`config.mk`:
```
export PLATFORM = ihp-sg13g2
export DESIGN_NAME = hazard_ctrl_mc_flat
export DESIGN_NICKNAME = d
export VERILOG_FILES = /design/src/rtl/hazard_pkg.sv /design/src/rtl/hazard_ctrl_mc_if.sv /design/src/rtl/md_busy_tracker.sv /design/src/rtl/hazard_ctrl_mc.sv /design/src/flat_wrapper.sv
export SDC_FILE = /design/constraint.sdc
export NUM_CORES = 1
export LEC_CHECK = 0
export ABC_AREA = 0
export BUFFER_PORTS_ARGS = -buffer_cell sg13g2_buf_2
export CAP_MARGIN = 20
export CORE_MARGIN = 35
export CORE_UTILIZATION = 25
export DETAILED_ROUTE_END_ITERATION = 6
export HOLD_SLACK_MARGIN = 0.12
export PLACE_DENSITY = 0.68
export SLEW_MARGIN = 20
export SYNTH_ARGS = -nofsm -noshare
export SYNTH_HDL_FRONTEND = slang
export SYNTH_SLANG_ARGS = --single-unit
```
`constraint.sdc`:
```
create_clock -name clk -period 1.45 [get_ports clk]
set_clock_uncertainty 0.1 [all_clocks]
set_input_delay 0.3625 -clock clk [delete_from_list [all_inputs] [get_ports clk]]
set_output_delay 0.3625 -clock clk [all_outputs]
set_load 0.05 [all_outputs]
```
`src/rtl/hazard_pkg.sv`:
```
// Shared types and constants for the MIPS hazard unit: forward-select encoding
// and a helper that resolves M-over-W forwarding priority.
package hazard_pkg;

  typedef logic [1:0] fwdSel_t;

  localparam fwdSel_t FWD_RF  = 2'b00;
  localparam fwdSel_t FWD_WB  = 2'b01;
  localparam fwdSel_t FWD_MEM = 2'b10;

  // The M-stage result is younger than the W-stage one, so it wins.
  function automatic fwdSel_t fwdPick(input logic memHit, input logic wbHit);
    if (memHit)     return FWD_MEM;
    else if (wbHit) return FWD_WB;
    else            return FWD_RF;
  endfunction

endpackage

```
`src/rtl/hazard_ctrl_mc_if.sv`:
```
// Datapath <-> hazard unit bundle. master = datapath side, slave = hazard unit.
interface hazard_ctrl_mc_if
  import hazard_pkg::*;
#(
  parameter int REG_AW = 5,
  parameter int CNT_W  = 32
);
  logic [REG_AW-1:0] RsD, RtD, RsE, RtE;
  logic [REG_AW-1:0] WriteRegE, WriteRegM, WriteRegW;
  logic              RegWriteE, RegWriteM, RegWriteW;
  logic              MemtoRegE, MemtoRegM;
  logic              BranchD;
  logic              MdStartE, MdStartD, MdReadD;

  fwdSel_t           ForwardAE, ForwardBE;
  logic              ForwardAD, ForwardBD;
  logic              StallF, StallD, FlushE;
  logic              MdBusy;
  logic [CNT_W-1:0]  StallCnt, FlushCnt;

  modport master (
    output RsD, RtD, RsE, RtE, WriteRegE, WriteRegM, WriteRegW,
           RegWriteE, RegWriteM, RegWriteW, MemtoRegE, MemtoRegM,
           BranchD, MdStartE, MdStartD, MdReadD,
    input  ForwardAE, ForwardBE, ForwardAD, ForwardBD,
           StallF, StallD, FlushE, MdBusy, StallCnt, FlushCnt
  );

  modport slave (
    input  RsD, RtD, RsE, RtE, WriteRegE, WriteRegM, WriteRegW,
           RegWriteE, RegWriteM, RegWriteW, MemtoRegE, MemtoRegM,
           BranchD, MdStartE, MdStartD, MdReadD,
    output ForwardAE, ForwardBE, ForwardAD, ForwardBD,
           StallF, StallD, FlushE, MdBusy, StallCnt, FlushCnt
  );
endinterface

```
`src/rtl/md_busy_tracker.sv`:
```
// Down-counter tracking the in-flight multiply/divide op; a new start reloads
// the full latency even if the unit is still busy.
module md_busy_tracker #(
  parameter int MD_LAT = 4,
  localparam int CW    = $clog2(MD_LAT + 1)
) (
  input  logic          clk,
  input  logic          reset,
  input  logic          start,
  output logic          busy,
  output logic [CW-1:0] cnt
);

  logic [CW-1:0] cntReg, cntNext;

  always_comb begin
    cntNext = cntReg;
    if (start)
      cntNext = CW'(MD_LAT);
    else if (cntReg != '0)
      cntNext = cntReg - 1'b1;
  end

  always_ff @(posedge clk) begin
    if (reset) cntReg <= '0;
    else       cntReg <= cntNext;
  end

  assign cnt  = cntReg;
  assign busy = (cntReg != '0);

endmodule

```
`src/rtl/hazard_ctrl_mc.sv`:
```
// 5-stage MIPS hazard unit with forwarding, load-use/branch/MD stalls.
// Optional stall/flush perf counters are built when HAZ_PERF_CNT_EN is defined.
module hazard_ctrl_mc
  import hazard_pkg::*;
#(
  parameter int REG_AW = 5,
  parameter int MD_LAT = 4,
  parameter int CNT_W  = 32
) (
  input  logic           clk,
  input  logic           reset,
  hazard_ctrl_mc_if.slave hz
);

  localparam int MD_CW = $clog2(MD_LAT + 1);

  logic [REG_AW-1:0] srcE [2];
  logic [REG_AW-1:0] srcD [2];
  fwdSel_t           fwdE [2];
  logic [1:0]        fwdD, hitE, hitM, lwHit;
  logic              lwStall, branchStall, mdStall, stall;
  logic              mdBusy;
  logic [MD_CW-1:0]  mdCnt;

  assign srcE[0] = hz.RsE;
  assign srcE[1] = hz.RtE;
  assign srcD[0] = hz.RsD;
  assign srcD[1] = hz.RtD;

  // Index 0 is the Rs operand, index 1 the Rt operand; register 0 never matches.
  genvar gi;
  generate
    for (gi = 0; gi < 2; gi++) begin : gOperand
      assign fwdE[gi] = fwdPick(srcE[gi] != '0 && srcE[gi] == hz.WriteRegM && hz.RegWriteM,
                                srcE[gi] != '0 && srcE[gi] == hz.WriteRegW && hz.RegWriteW);
      assign fwdD[gi]  = srcD[gi] != '0 && srcD[gi] == hz.WriteRegM && hz.RegWriteM;
      assign hitE[gi]  = srcD[gi] != '0 && srcD[gi] == hz.WriteRegE && hz.RegWriteE;
      assign hitM[gi]  = srcD[gi] != '0 && srcD[gi] == hz.WriteRegM && hz.MemtoRegM;
      assign lwHit[gi] = srcD[gi] != '0 && srcD[gi] == hz.RtE;
    end
  endgenerate

  md_busy_tracker #(.MD_LAT(MD_LAT)) uMdTracker (
    .clk   (clk),
    .reset (reset),
    .start (hz.MdStartE),
    .busy  (mdBusy),
    .cnt   (mdCnt)
  );

  assign lwStall     = hz.MemtoRegE && (lwHit != 2'b00);
  assign branchStall = hz.BranchD && ((hitE != 2'b00) || (hitM != 2'b00));
  assign mdStall     = (hz.MdReadD || hz.MdStartD) && (hz.MdStartE || mdCnt != '0);
  assign stall       = !reset && (lwStall || branchStall || mdStall);

  assign hz.ForwardAE = fwdE[0];
  assign hz.ForwardBE = fwdE[1];
  assign hz.ForwardAD = fwdD[0];
  assign hz.ForwardBD = fwdD[1];
  assign hz.StallF    = stall;
  assign hz.StallD    = stall;
  assign hz.FlushE    = stall;
  assign hz.MdBusy    = !reset && mdBusy;

`ifdef HAZ_PERF_CNT_EN
  logic [CNT_W-1:0] stallCntReg, flushCntReg;

  // Saturating counters; StallD and FlushE are the same signal today but are
  // counted separately so they can diverge later.
  always_ff @(posedge clk) begin
    if (reset) begin
      stallCntReg <= '0;
      flushCntReg <= '0;
    end else begin
      if (hz.StallD && stallCntReg != '1) stallCntReg <= stallCntReg + 1'b1;
      if (hz.FlushE && flushCntReg != '1) flushCntReg <= flushCntReg + 1'b1;
    end
  end

  assign hz.StallCnt = stallCntReg;
  assign hz.FlushCnt = flushCntReg;
`else
  assign hz.StallCnt = {CNT_W{1'b0}};
  assign hz.FlushCnt = {CNT_W{1'b0}};
`endif

endmodule

```
`src/flat_wrapper.sv`:
```
// flat-port wrapper written by rule: the top's interface ports become plain ports
module hazard_ctrl_mc_flat import hazard_pkg::*;
#(
  parameter int REG_AW = 5,
  parameter int MD_LAT = 4,
  parameter int CNT_W  = 32
)
  (clk, reset, hz_RsD, hz_RtD, hz_RsE, hz_RtE, hz_WriteRegE, hz_WriteRegM, hz_WriteRegW, hz_RegWriteE, hz_RegWriteM, hz_RegWriteW, hz_MemtoRegE, hz_MemtoRegM, hz_BranchD, hz_MdStartE, hz_MdStartD, hz_MdReadD, hz_ForwardAE, hz_ForwardBE, hz_ForwardAD, hz_ForwardBD, hz_StallF, hz_StallD, hz_FlushE, hz_MdBusy, hz_StallCnt, hz_FlushCnt);
  hazard_ctrl_mc_if #(.REG_AW(REG_AW), .CNT_W(CNT_W)) hz_i ();
  input  logic clk;
  input  logic reset;
  input wire logic [$bits(hz_i.RsD)-1:0] hz_RsD;
  input wire logic [$bits(hz_i.RtD)-1:0] hz_RtD;
  input wire logic [$bits(hz_i.RsE)-1:0] hz_RsE;
  input wire logic [$bits(hz_i.RtE)-1:0] hz_RtE;
  input wire logic [$bits(hz_i.WriteRegE)-1:0] hz_WriteRegE;
  input wire logic [$bits(hz_i.WriteRegM)-1:0] hz_WriteRegM;
  input wire logic [$bits(hz_i.WriteRegW)-1:0] hz_WriteRegW;
  input wire logic [$bits(hz_i.RegWriteE)-1:0] hz_RegWriteE;
  input wire logic [$bits(hz_i.RegWriteM)-1:0] hz_RegWriteM;
  input wire logic [$bits(hz_i.RegWriteW)-1:0] hz_RegWriteW;
  input wire logic [$bits(hz_i.MemtoRegE)-1:0] hz_MemtoRegE;
  input wire logic [$bits(hz_i.MemtoRegM)-1:0] hz_MemtoRegM;
  input wire logic [$bits(hz_i.BranchD)-1:0] hz_BranchD;
  input wire logic [$bits(hz_i.MdStartE)-1:0] hz_MdStartE;
  input wire logic [$bits(hz_i.MdStartD)-1:0] hz_MdStartD;
  input wire logic [$bits(hz_i.MdReadD)-1:0] hz_MdReadD;
  output wire logic [$bits(hz_i.ForwardAE)-1:0] hz_ForwardAE;
  output wire logic [$bits(hz_i.ForwardBE)-1:0] hz_ForwardBE;
  output wire logic [$bits(hz_i.ForwardAD)-1:0] hz_ForwardAD;
  output wire logic [$bits(hz_i.ForwardBD)-1:0] hz_ForwardBD;
  output wire logic [$bits(hz_i.StallF)-1:0] hz_StallF;
  output wire logic [$bits(hz_i.StallD)-1:0] hz_StallD;
  output wire logic [$bits(hz_i.FlushE)-1:0] hz_FlushE;
  output wire logic [$bits(hz_i.MdBusy)-1:0] hz_MdBusy;
  output wire logic [$bits(hz_i.StallCnt)-1:0] hz_StallCnt;
  output wire logic [$bits(hz_i.FlushCnt)-1:0] hz_FlushCnt;
  assign hz_i.RsD = hz_RsD;
  assign hz_i.RtD = hz_RtD;
  assign hz_i.RsE = hz_RsE;
  assign hz_i.RtE = hz_RtE;
  assign hz_i.WriteRegE = hz_WriteRegE;
  assign hz_i.WriteRegM = hz_WriteRegM;
  assign hz_i.WriteRegW = hz_WriteRegW;
  assign hz_i.RegWriteE = hz_RegWriteE;
  assign hz_i.RegWriteM = hz_RegWriteM;
  assign hz_i.RegWriteW = hz_RegWriteW;
  assign hz_i.MemtoRegE = hz_MemtoRegE;
  assign hz_i.MemtoRegM = hz_MemtoRegM;
  assign hz_i.BranchD = hz_BranchD;
  assign hz_i.MdStartE = hz_MdStartE;
  assign hz_i.MdStartD = hz_MdStartD;
  assign hz_i.MdReadD = hz_MdReadD;
  assign hz_ForwardAE = hz_i.ForwardAE;
  assign hz_ForwardBE = hz_i.ForwardBE;
  assign hz_ForwardAD = hz_i.ForwardAD;
  assign hz_ForwardBD = hz_i.ForwardBD;
  assign hz_StallF = hz_i.StallF;
  assign hz_StallD = hz_i.StallD;
  assign hz_FlushE = hz_i.FlushE;
  assign hz_MdBusy = hz_i.MdBusy;
  assign hz_StallCnt = hz_i.StallCnt;
  assign hz_FlushCnt = hz_i.FlushCnt;
  hazard_ctrl_mc #(.REG_AW(REG_AW), .MD_LAT(MD_LAT), .CNT_W(CNT_W)) u_core (.clk(clk), .reset(reset), .hz(hz_i));
endmodule
```
* Word level (Yosys, flattened, before mapping)
Index checks and enable logic that the tools add are counted.
** Word-level totals
- RAM bits :: 0
- Input bits :: 46
- Memories :: 0
- Register bits after elaboration :: 3
- Latch bits :: 0
- Logic and storage cells :: 60
- Output and inout bits :: 74
- ROM bits :: 0
** Cells by class
- Muxes and demuxes :: 6
- Equality and inequality tests :: 10
- Bitwise operators :: 0
- Shifts and indexed selects :: 0
- Divide/modulo/power cells :: 0
- Add/subtract/negate cells :: 1
- Order comparisons :: 0
- Reductions and logical operators :: 41
- Multiply operators :: 0
** Operator list (count)
- $eq A5 B5 Y1 :: 10
- $logic_and A1 B1 Y1 :: 25
- $reduce_bool A5 Y1 :: 4
- $reduce_bool A2 Y1 :: 4
- $mux W3 :: 2
- $logic_or A1 B1 Y1 :: 5
- $mux W2 :: 2
- $reduce_bool A3 Y1 :: 1
- $sub A3 B1 Y3 const B :: 1
- $mux W1 :: 2
- $reduce_or A2 Y1 :: 1
- $logic_not A1 Y1 :: 1

* Depth between registers and ports, before layout
Gate-level depths: netlist (run 1).
- Depth in word-level cells :: 9
- Mapped depth :: 7
- Depth with buffers taken out :: 6

* Modules after synthesis
From an unflattened synthesis (run 1), not the netlist that was laid out.
** Unflattened totals
- Cells, all modules :: 176
- Area total of the unflattened synthesis :: 1906.9 sq um
** By module, submodules not included
- hazard_ctrl_mc :: area an instance 1652.9 sq um, seq. area each 0.0 sq um, instances 1, cells each 161
- md_busy_tracker :: area an instance 254.0 sq um, seq. area each 147.0 sq um, instances 1, cells each 15

* Worst setup path after synthesis (run 1)
Ideal clock, no wire load.
- Kind :: input -> output
- Start point :: input port hz_WriteRegM[3]
- End point :: output port hz_ForwardAE[0]
- Required time :: 0.988 ns
- Stages :: 4
- Arrival time :: 1.744 ns
- Setup slack :: -0.756 ns
- Path buffers :: 0
- Path through :: xnor2_1 nand4_1 nor4_1 nor4_1
** Between the ends
- Word-level cells in the longest chain between the ends :: 4
** RTL lines
- from (decl) :: line flat_wrapper.sv:17 : input wire logic [$bits(hz_i.WriteRegM)-1:0] hz_WriteRegM;
- $eq A5 B5 Y1 :: line hazard_ctrl_mc.sv:34 : assign fwdE[gi] = fwdPick(srcE[gi] != '0 && srcE[gi] == hz.WriteRegM && hz.RegWriteM,
- $logic_and A1 B1 Y1 (2 in a row) :: line hazard_ctrl_mc.sv:34
- $mux W2 :: line hazard_pkg.sv:13 : if (memHit) return FWD_MEM;
- to (decl) :: line flat_wrapper.sv:28 : output wire logic [$bits(hz_i.ForwardAE)-1:0] hz_ForwardAE;
No other way between the ends.

* Final worst setup path (run 1)
- Start point :: input port hz_RsD[3]
- End point :: output port hz_FlushE
** Between the ends
- Word-level cells in the longest chain between the ends :: 9
- Elaborated cells between the ends (all ways) :: 18
- Those cells by class :: eq/ne: 3; reduce/logical: 15
** RTL lines
- from (decl) :: line flat_wrapper.sv:12 : input wire logic [$bits(hz_i.RsD)-1:0] hz_RsD;
- $eq A5 B5 Y1, or another cell as far along :: line hazard_ctrl_mc.sv:37 : assign hitE[gi] = srcD[gi] != '0 && srcD[gi] == hz.WriteRegE && hz.RegWriteE;
- $logic_and A1 B1 Y1, on equally long branches (2 in a row) :: line hazard_ctrl_mc.sv:37, hazard_ctrl_mc.sv:38
- $reduce_bool A2 Y1 :: line hazard_ctrl_mc.sv:52 : assign branchStall = hz.BranchD && ((hitE != 2'b00) || (hitM != 2'b00));
- $logic_or A1 B1 Y1 :: line hazard_ctrl_mc.sv:52
- $logic_and A1 B1 Y1 :: line hazard_ctrl_mc.sv:52
- $logic_or A1 B1 Y1 * (2 in a row) :: line hazard_ctrl_mc.sv:54 : assign stall = !reset && (lwStall || branchStall || mdStall);
- $logic_and A1 B1 Y1 * :: line hazard_ctrl_mc.sv:54
- to (decl) :: line flat_wrapper.sv:34 : output wire logic [$bits(hz_i.FlushE)-1:0] hz_FlushE;
Every way passes the cells marked *; elsewhere a longest branch is shown, timed or not.

==> metrics.cfg, run 1 <==
[clocking]
clock_latency_ns=0.15
cts_buffers=3
cts.hold.buffers_added=0
htreeDepth=1
cts_buffer_depth=2
root_buffer=buf_4
path_clk_slew_ns=0.03
cts.sinks=3
cts_tree=done

[critical_path]
timing.rr.start=u_core.uMdTracker.cnt[0]
critical_path_class=in -> out
cp.required_ns=0.99
endpoint_kind=output pin
r2r_end=u_core.uMdTracker.cnt[1]
worst-path-max-fanout=3
worst_setup_path_start_kind=primary input
reg2reg_depth=3
worst_ep_arrival_time_ns=1.23
reg2reg_slack_ns=0.69

[finish]
syn_to_final_growth_pct=88.4
n_fill_cell=428
final_util_pct=49.2
layout_common_cells=tielo, buf_2, xnor2_1, buf_1, buf_8
layout_commonest_cell=tielo
drive_above_1_share_pct=33.7
diodes=0
largest_reg_flops=3
layout.nets=320
multi_input_area_um2=1340
ff_latch_area_um2=147

[power_and_ir_drop]
power_mw=0.730
p_per_area_nw_per_um2=208
leakagePower_nw=259
ir_drop_v=0.00288

[status]
violations=negative setup slack
outcome=complete, but fails checks

[timing]
maxSlewHeadroom_pct=93.0
worst_slack_ns=-0.246
timing.fmax_mhz=590
fin_crit_ns=1.70
drv_fanout=0
final_max_slew_viol_count=0
rsz0062_at_grt=true
period_share_pct=117
setup_violations=9
worst_slew_pin_slew_ns=0.175
final-hold-violation-count=0
tns_ns=-1.46

[yosys]
synth_top_area_share_pct=25.7
synth.ff_latch_count=3
synthesis.instances=172
ys_warn_count=1
syn-cell-area_um2=1870
yosysSeqAreaShare_pct=7.88
synth_cell_types=19
synth_area_leaders=buf_1, xnor2_1, xor2_1
yosysTopAreaCell=buf_1
syn_area_per_cell_um2=10.8

[floorplanning]
die_area_um2=24500
start_util_pct=26.1
dieWidth_um=156
row_count=22
ios=120
tap_cells=0
core_um2=7150
die_y_um=156

[placed_design]
gp_congestion=0.574
dpl.hpwl_um=7570
place_ws_ns=-0.250
port_buffers=55

[routing]
drtPass1Iterations=4
drt_iter0_markers=47
vias=1218
viasPerCell=4.46
routed_wl_um=8920
drc=0
wl_per_cell_um=32.7
final_antenna_net_count=0

[worst_hold_path]
hold_class=reg -> reg
min_to=u_core.uMdTracker.cnt[0]
hold_start=u_core.uMdTracker.cnt[0]
min_delay_path_depth=1

[global_routing]
grt_max_degree=6
track_usage_pct=4.51
grt_antenna_before_repair=0
overflow=0
first_global_vias=1292
grt_pass1_wl_um=11300

[run]
cap_violations=0

[timing repair]
action                                  4_1_cts  5_1_grt
resized for setup                            57       21
endpoints found under the setup margin        9        9
setup buffers                                 5        4
pin swaps                                    11       17
[cells by family after synthesis]
family	synth area share (%)
compound gates	4.18
xor+xnor	39.7
other cells	0.778
flops	7.88
simple gates	21.2
buf+inv	26.3
[worst max path at each step]
stage / start / end / slack, ns / depth (start not counted)
after floorplan: hz_WriteRegM[3] / hz_ForwardAE[0] / -0.28 / 4
after global placement: hz_RtE[1] / hz_ForwardBE[0] / -0.25 / 7
after detailed placement: hz_RtE[1] / hz_ForwardBE[0] / -0.25 / 7
after CTS: hz_RsD[2] / hz_StallF / -0.23 / 8
after global routing: hz_RtD[3] / hz_FlushE / -0.31 / 8
final: hz_RsD[3] / hz_FlushE / -0.25 / 8
[synthesized netlist by cell type, drive strengths merged]
library cell and number:
nand2 4, nor4 10, dfrbpq 3, o21ai 2, xor2 18, buf 66
nand2b 2, nand4 9, tiehi 1, xnor2 33, nor3 6, inv 2
nor2b 2, nand3 2, nor2 5, a21oi 6, tielo 1
[worst max-delay path, stage by stage]
cell and delay (ns):
buf_2 0.08, buf_2 0.09, xnor2_1 0.09, nand3_1 0.09, o21ai_1 0.12, a21oi_1 0.10, a21oi_2 0.16, buf_8 0.13
[area by class of cell]
| cell class | count | share of cell area (%) |
|---|---|---|
| inverter | 2 | 0.310 |
| sequential | 3 | 4.18 |
| clock buffer | 3 | 1.24 |
| tie | 67 | 13.8 |
| timing repair buffer | 98 | 42.3 |
| clock inverter | 1 | 0.155 |
| multi-input combinational | 99 | 38.0 |
[where the power goes]
part	switching [mW]	total (mW)	internal [mW]
Combinational	0.309	0.504	0.196
Clock	0.0282	0.105	0.0770
Sequential	0.00250	0.120	0.117
Total	0.339	0.730	0.390
[routing by layer]
metal	vias to the layer above	wire length, um	track usage [%]
Metal5	-	0	0
Metal4	0	104	0
Metal3	25	3920	7.44
Metal2	548	4890	11.0
Metal1	645	-	-
[metrics by stage]
step | instances | hold WS [ns] | instance area [um2]
after floorplan | 237 | 0.179 | 2420
after global placement | 265 | 0.197 | 2700
after detailed placement | 265 | 0.211 | 2700
after CTS | 271 | 0.218 | 3320
after global routing | 273 | 0.237 | 3510
final | 273 | 0.222 | 3510
Note: power is estimated with default switching activity, not from simulation.
==> run 2: changes to the inputs <==
ABC_AREA = 1   (was 0)
PLACE_DENSITY = 0.66   (was 0.68)
clock period = 2 ns   (was 1.45 ns; I/O delays follow)
==> metrics.cfg, run 2 <==
[status]
outcome=finished, final reports clean

[power_and_ir_drop]
p_per_area_nw_per_um2=169
clkPwrFrac_pct=16.6
power.switching_mw=0.243
power_mw=0.461
p_int_mw=0.218
ir_drop_v=0.00123
switching_share_pct=52.7
leakagePower_nw=337
comb_power_share_pct=64.7
p_seq_share_pct=18.7

[worst_hold_path]
hold_class=reg -> reg

[clocking]
cts_buffer_depth=2
clock_latency_ns=0.15
path_clk_slew_ns=0.03
cts.hold.buffers_added=0
htreeDepth=1
root_buffer=buf_4
cts_tree=done
cts_post_setup_buffers_inserted=0
cts_buffers=3
cts.sinks=3

[yosys]
synth_ff_type=dfrbpq_1
synth_mux_area_share_pct=0
synthSimpleGateAreaFrac_pct=33.5
synth_cell_types=27
synthesis.instances=212
synthXorXnorAreaFrac_pct=28.5
syn_area_per_cell_um2=10.1
synth-compound-area-share_pct=4.74
synth_area_leaders=buf_1, xnor2_1, xor2_1
synth.ff_latch_count=3
yosysTopAreaCell=buf_1
synth_top_area_share_pct=22.4
synth.most_common_cell=buf_1
syn-cell-area_um2=2140
ys_warn_count=1
synth_comb_area_leader=simple AND/OR/NAND/NOR gates
yosysSeqAreaShare_pct=6.86
synth_common_cells=buf_1, xnor2_1, nand2_1

[timing]
final_max_slew_viol_count=0
maxSlewHeadroom_pct=92.4
worst_slew_pin_slew_ns=0.191
period_share_pct=96.5
timing.fmax_mhz=518
tns_ns=0
fin_crit_ns=1.93
drv_fanout=0
final-hold-violation-count=0
rsz0062_at_grt=true
setup_violations=0

[routing]
drtPass1Iterations=3
final_antenna_net_count=0
wl_per_cell_um=30.7
drc=0
vias=1146
wl_metal4_um=1
drt-metal2-wl_um=4240
dr_wl_metal3_um=4080
viasPerCell=4.23
drt_iter0_markers=37
routed_wl_um=8310

[finish]
n_fill_cell=566
multi_input_area_um2=1460
layout_commonest_cell=tielo
syn_to_final_growth_pct=27.1
drive_above_1_share_pct=30.3
final_util_pct=34.0
diodes=0
largest_reg_flops=3
layout_common_cells=tielo, buf_2, xnor2_1, nand2_1, xor2_1
layout.nets=318
ff_latch_area_um2=147

[floorplanning]
dieWidth_um=163
ios=120
core_um2=8010
die_area_um2=26400
start_util_pct=26.7
tap_cells=0
die_y_um=163
row_count=23

[critical_path]
critical_path_class=in -> out
worst_setup_path_start_kind=primary input
max_stage_delay_ns=0.17
endpoint_kind=output pin
worst-path-max-fanout=5
cp_slowest_cell=buf_2
crit_chain=buf_2, xnor2_1, nand2_1, nor2_1, nand3_1, nand2_1, a21oi_1, a21oi_2, buf_2
worst_ep_arrival_time_ns=1.33
cp.required_ns=1.40

[placed_design]
dpl.hpwl_um=7690
port_buffers=55
gp_congestion=0.581

[global_routing]
first_global_vias=1293
track_usage_pct=4.08
overflow=0
grt_antenna_before_repair=0
grt_pass1_wl_um=11200
grt_max_degree=7

[run]
cap_violations=0

[run 2: cell type report]
type	count	area share, %
multi-input combinational	128	53.7
timing repair buffer	56	18.6
tie	67	17.9
sequential	3	5.40
inverter	13	2.67
clock buffer	3	1.60
clock inverter	1	0.200
[run 2: cell families after synthesis]
logic type,after synthesis
AOI/OAI and AO/OA,10
buffers and inverters,79
other,2
and+or+nand+nor,76
DFF,3
xor gates and xnor gates,42
[run 2: layer usage]
layer | GRT usage, % | vias to the layer above | share of wire (%)
Metal1 | - | 655 | -
Metal2 | 9.07 | 489 | 51
Metal3 | 7.40 | 2 | 49
Metal4 | 0 | 0 | 0.012
Metal5 | 0 | - | 0
[run 2: worst paths after layout]
| path | cells past startpoint | to | slack [ns] | startpoint |
|---|---|---|---|---|
| max | 9 | hz_StallD | 0.07 | hz_RtE[1] |
| min | 1 | u_core.uMdTracker.cnt[0] | 0.19 | u_core.uMdTracker.cnt[0] |
| max reg2reg | 3 | u_core.uMdTracker.cnt[1] | 1.26 | u_core.uMdTracker.cnt[0] |
| min reg2reg | 1 | u_core.uMdTracker.cnt[0] | 0.19 | u_core.uMdTracker.cnt[0] |
[run 2: timing repair]
action,in CTS,in global routing
gates resized for setup,0,0
hold endpoints to repair,0,0
setup endpoints to repair,0,3
[run 2: worst max-delay path, delay by kind of cell]
family,cells,cell delay (ns)
xor+xnor,1,0.11
compound gates,2,0.18
buf+inv,2,0.27
simple gates,4,0.26
[run 2: power by group through the flow]
| stage | sequential (mW) | clock, mW | combinational [mW] |
|---|---|---|---|
| after floorplan | 0.0866 | 0 | 0.238 |
| after global placement | 0.0867 | 0 | 0.283 |
| after detailed placement | 0.0868 | 0 | 0.286 |
| after CTS | 0.0862 | 0.0788 | 0.287 |
| after global routing | 0.0864 | 0.0834 | 0.321 |
| final | 0.0862 | 0.0766 | 0.298 |
[run 2: through the flow]
stage	worst slack [ns]	hold WS [ns]	cell area [um2]	instances
final	0.0709	0.189	2720	271
after global routing	-0.00576	0.207	2720	271
after CTS	0.0595	0.193	2720	271
after detailed placement	0.0619	0.182	2670	267
after global placement	0.0900	0.177	2670	267
after floorplan	0.0213	0.162	2650	277
==> run 3: changes to the inputs <==
CORE_UTILIZATION = 45   (was 25)
PLACE_DENSITY = 0.95   (was 0.66)
SYNTH_HIERARCHICAL = 1   (was default)
==> metrics.cfg, run 3 <==
[routing]
wl_metal4_um=47
routed_wl_um=8040
drc=0
drt_iter0_markers=68
drt-metal2-wl_um=4310
dr.max_layer_used=Metal4
drtPass1Iterations=4
vias=1179
wl_per_cell_um=29.5
viasPerCell=4.32
final_antenna_net_count=0
dr_wl_metal3_um=3690

[critical_path]
cp.required_ns=1.40
cp_slowest_cell=buf_4
max_stage_delay_ns=0.15
worst_setup_path_start_kind=primary input
worst_ep_arrival_time_ns=1.33
reg2reg_depth=4
crit_buf_inv=2
path_common_cell=nand2_2
critical_path_class=in -> out
worst-path-max-fanout=4
crit_family=simple AND/OR/NAND/NOR gates
r2r_end=u_core/uMdTracker/cnt[2]
timing.rr.start=u_core/uMdTracker/cnt[0]
endpoint_kind=output pin
reg2reg_slack_ns=1.34
crit_chain=buf_2, xor2_1, nor3_2, nand2_2, nand2_2, nand2_2, nand2_2, nand2_2, a21oi_2, buf_4

[timing]
timing.fmax_mhz=519
period_share_pct=96.4
worst_slew_pin_slew_ns=0.176
final_max_slew_viol_count=0
maxSlewHeadroom_pct=93.0
fin_crit_ns=1.93
final-hold-violation-count=0
hold_slack_ns=0.204
setup_violations=0
drv_fanout=0
tns_ns=0
rsz0062_at_grt=true

[yosys]
yosysTopAreaCell=buf_1
ys_warn_count=5
yosysSeqAreaShare_pct=6.80
syn_area_per_cell_um2=10.1
synth_top_area_share_pct=22.2
synthesis.instances=215
synth_cell_types=26
synth_common_cells=buf_1, nand2_1, xor2_1
syn-cell-area_um2=2160
synth_area_leaders=buf_1, xor2_1, xnor2_1
synth.most_common_cell=buf_1
synth_ff_type=dfrbpq_1
synth.ff_latch_count=3

[worst_hold_path]
hold_start=u_core/uMdTracker/cnt[0]
min_to=u_core/uMdTracker/cnt[0]
min_delay_path_depth=1
hold_class=reg -> reg

[finish]
diodes=0
largest_reg_flops=3
layout_common_cells=tielo, buf_2, nand2_1, xor2_1, xnor2_1
layout_commonest_cell=tielo
n_fill_cell=256
multi_input_area_um2=1470
ff_latch_area_um2=147
layout.nets=320
drive_above_1_share_pct=30.0
final_util_pct=61.2
syn_to_final_growth_pct=25.9

[power_and_ir_drop]
ir_drop_v=0.000998
leakagePower_nw=119
p_per_area_nw_per_um2=161

[floorplanning]
dieWidth_um=139
die_y_um=139
tap_cells=0
die_area_um2=19400
start_util_pct=48.7
ios=120
core_um2=4440
row_count=17

[global_routing]
grt_max_degree=7
first_global_vias=1296
grt_pass1_wl_um=10800
overflow=0
track_usage_pct=5.29
grt_antenna_before_repair=0

[clocking]
cts_tree=done
cts.hold.buffers_added=0
path_clk_slew_ns=0.03
cts.sinks=3
cts_resized=0
root_buffer=buf_2
cts_post_setup_buffers_inserted=0
cts_buffer_depth=2
clock_latency_ns=0.13
htreeDepth=1
cts_buffers=3

[status]
outcome=finished, final reports clean

[placed_design]
gp_congestion=0.579
dpl.hpwl_um=7520
port_buffers=55

[run]
cap_violations=0

run 3: cell types whose count changed in the layout (fill, tap and decap cells not counted), sizes merged, moves of 2 or more:
| cell | delta |
|---|---|
| xor2 | +6 |
| nor4 | -4 |
| xnor2 | -7 |
| nand2 | -2 |
| or2 | -2 |
| nor3 | +6 |
| nand2b | +2 |
| nor2b | +4 |
run 3: worst max path at each step:
stage                               start              end  slack (ns)  depth (start not counted)
after floorplan                 hz_RtE[0]  hz_ForwardBE[0]       -0.13                          5
after global placement    hz_WriteRegM[3]        hz_FlushE        0.10                         10
after detailed placement        hz_RtD[3]        hz_StallD        0.07                         10
after CTS                       hz_RtD[3]        hz_StallD        0.06                         10
after global routing            hz_RtE[0]        hz_StallD       -0.02                          8
final                           hz_RtD[3]        hz_StallD        0.07                         10
run 3: logic make-up (layout without fill, tap and decap cells):
| logic type | Yosys count | after routing | share of synthesized area [%] |
|---|---|---|---|
| simple gates | 82 | 82 | 35.5 |
| buf+inv | 78 | 71 | 25.3 |
| xor+xnor | 41 | 41 | 27.5 |
| compound gates | 9 | 9 | 4.19 |
| flops | 3 | 3 | 6.80 |
| other cells | 2 | 67 | 0.672 |
run 3: report_power, final:
group	internal, mW	switching [mW]	total [mW]
registers	0.0849	0.00168	0.0866
clock network	0.0307	0.0186	0.0494
logic	0.0813	0.220	0.302
total	0.197	0.241	0.438
run 3: cell type report:
class	count	share of cell area (%)
flip-flops and latches	3	5.40
multi-input cells	132	54.1
inverters	12	2.47
clock inverters	1	0.200
tie cells	67	17.9
repair buffers	55	18.9
clock buffers	3	1.00
run 3: routing by layer:
metal / GRT usage [%] / vias to the layer above
Metal5: 0 / -
Metal4: 0 / 0
Metal3: 8.68 / 12
Metal2: 12.9 / 510
Metal1: - / 657
run 3: stage by stage:
stage                     std cells  setup WS (ns)  power (mW)  instance area, um2
after floorplan                 280         -0.131       0.327                2650
after global placement          269          0.103       0.368                2670
after detailed placement        269         0.0652       0.373                2670
after CTS                       273         0.0618       0.423                2700
after global routing            273        -0.0188       0.462                2720
final                           273         0.0718       0.438                2720
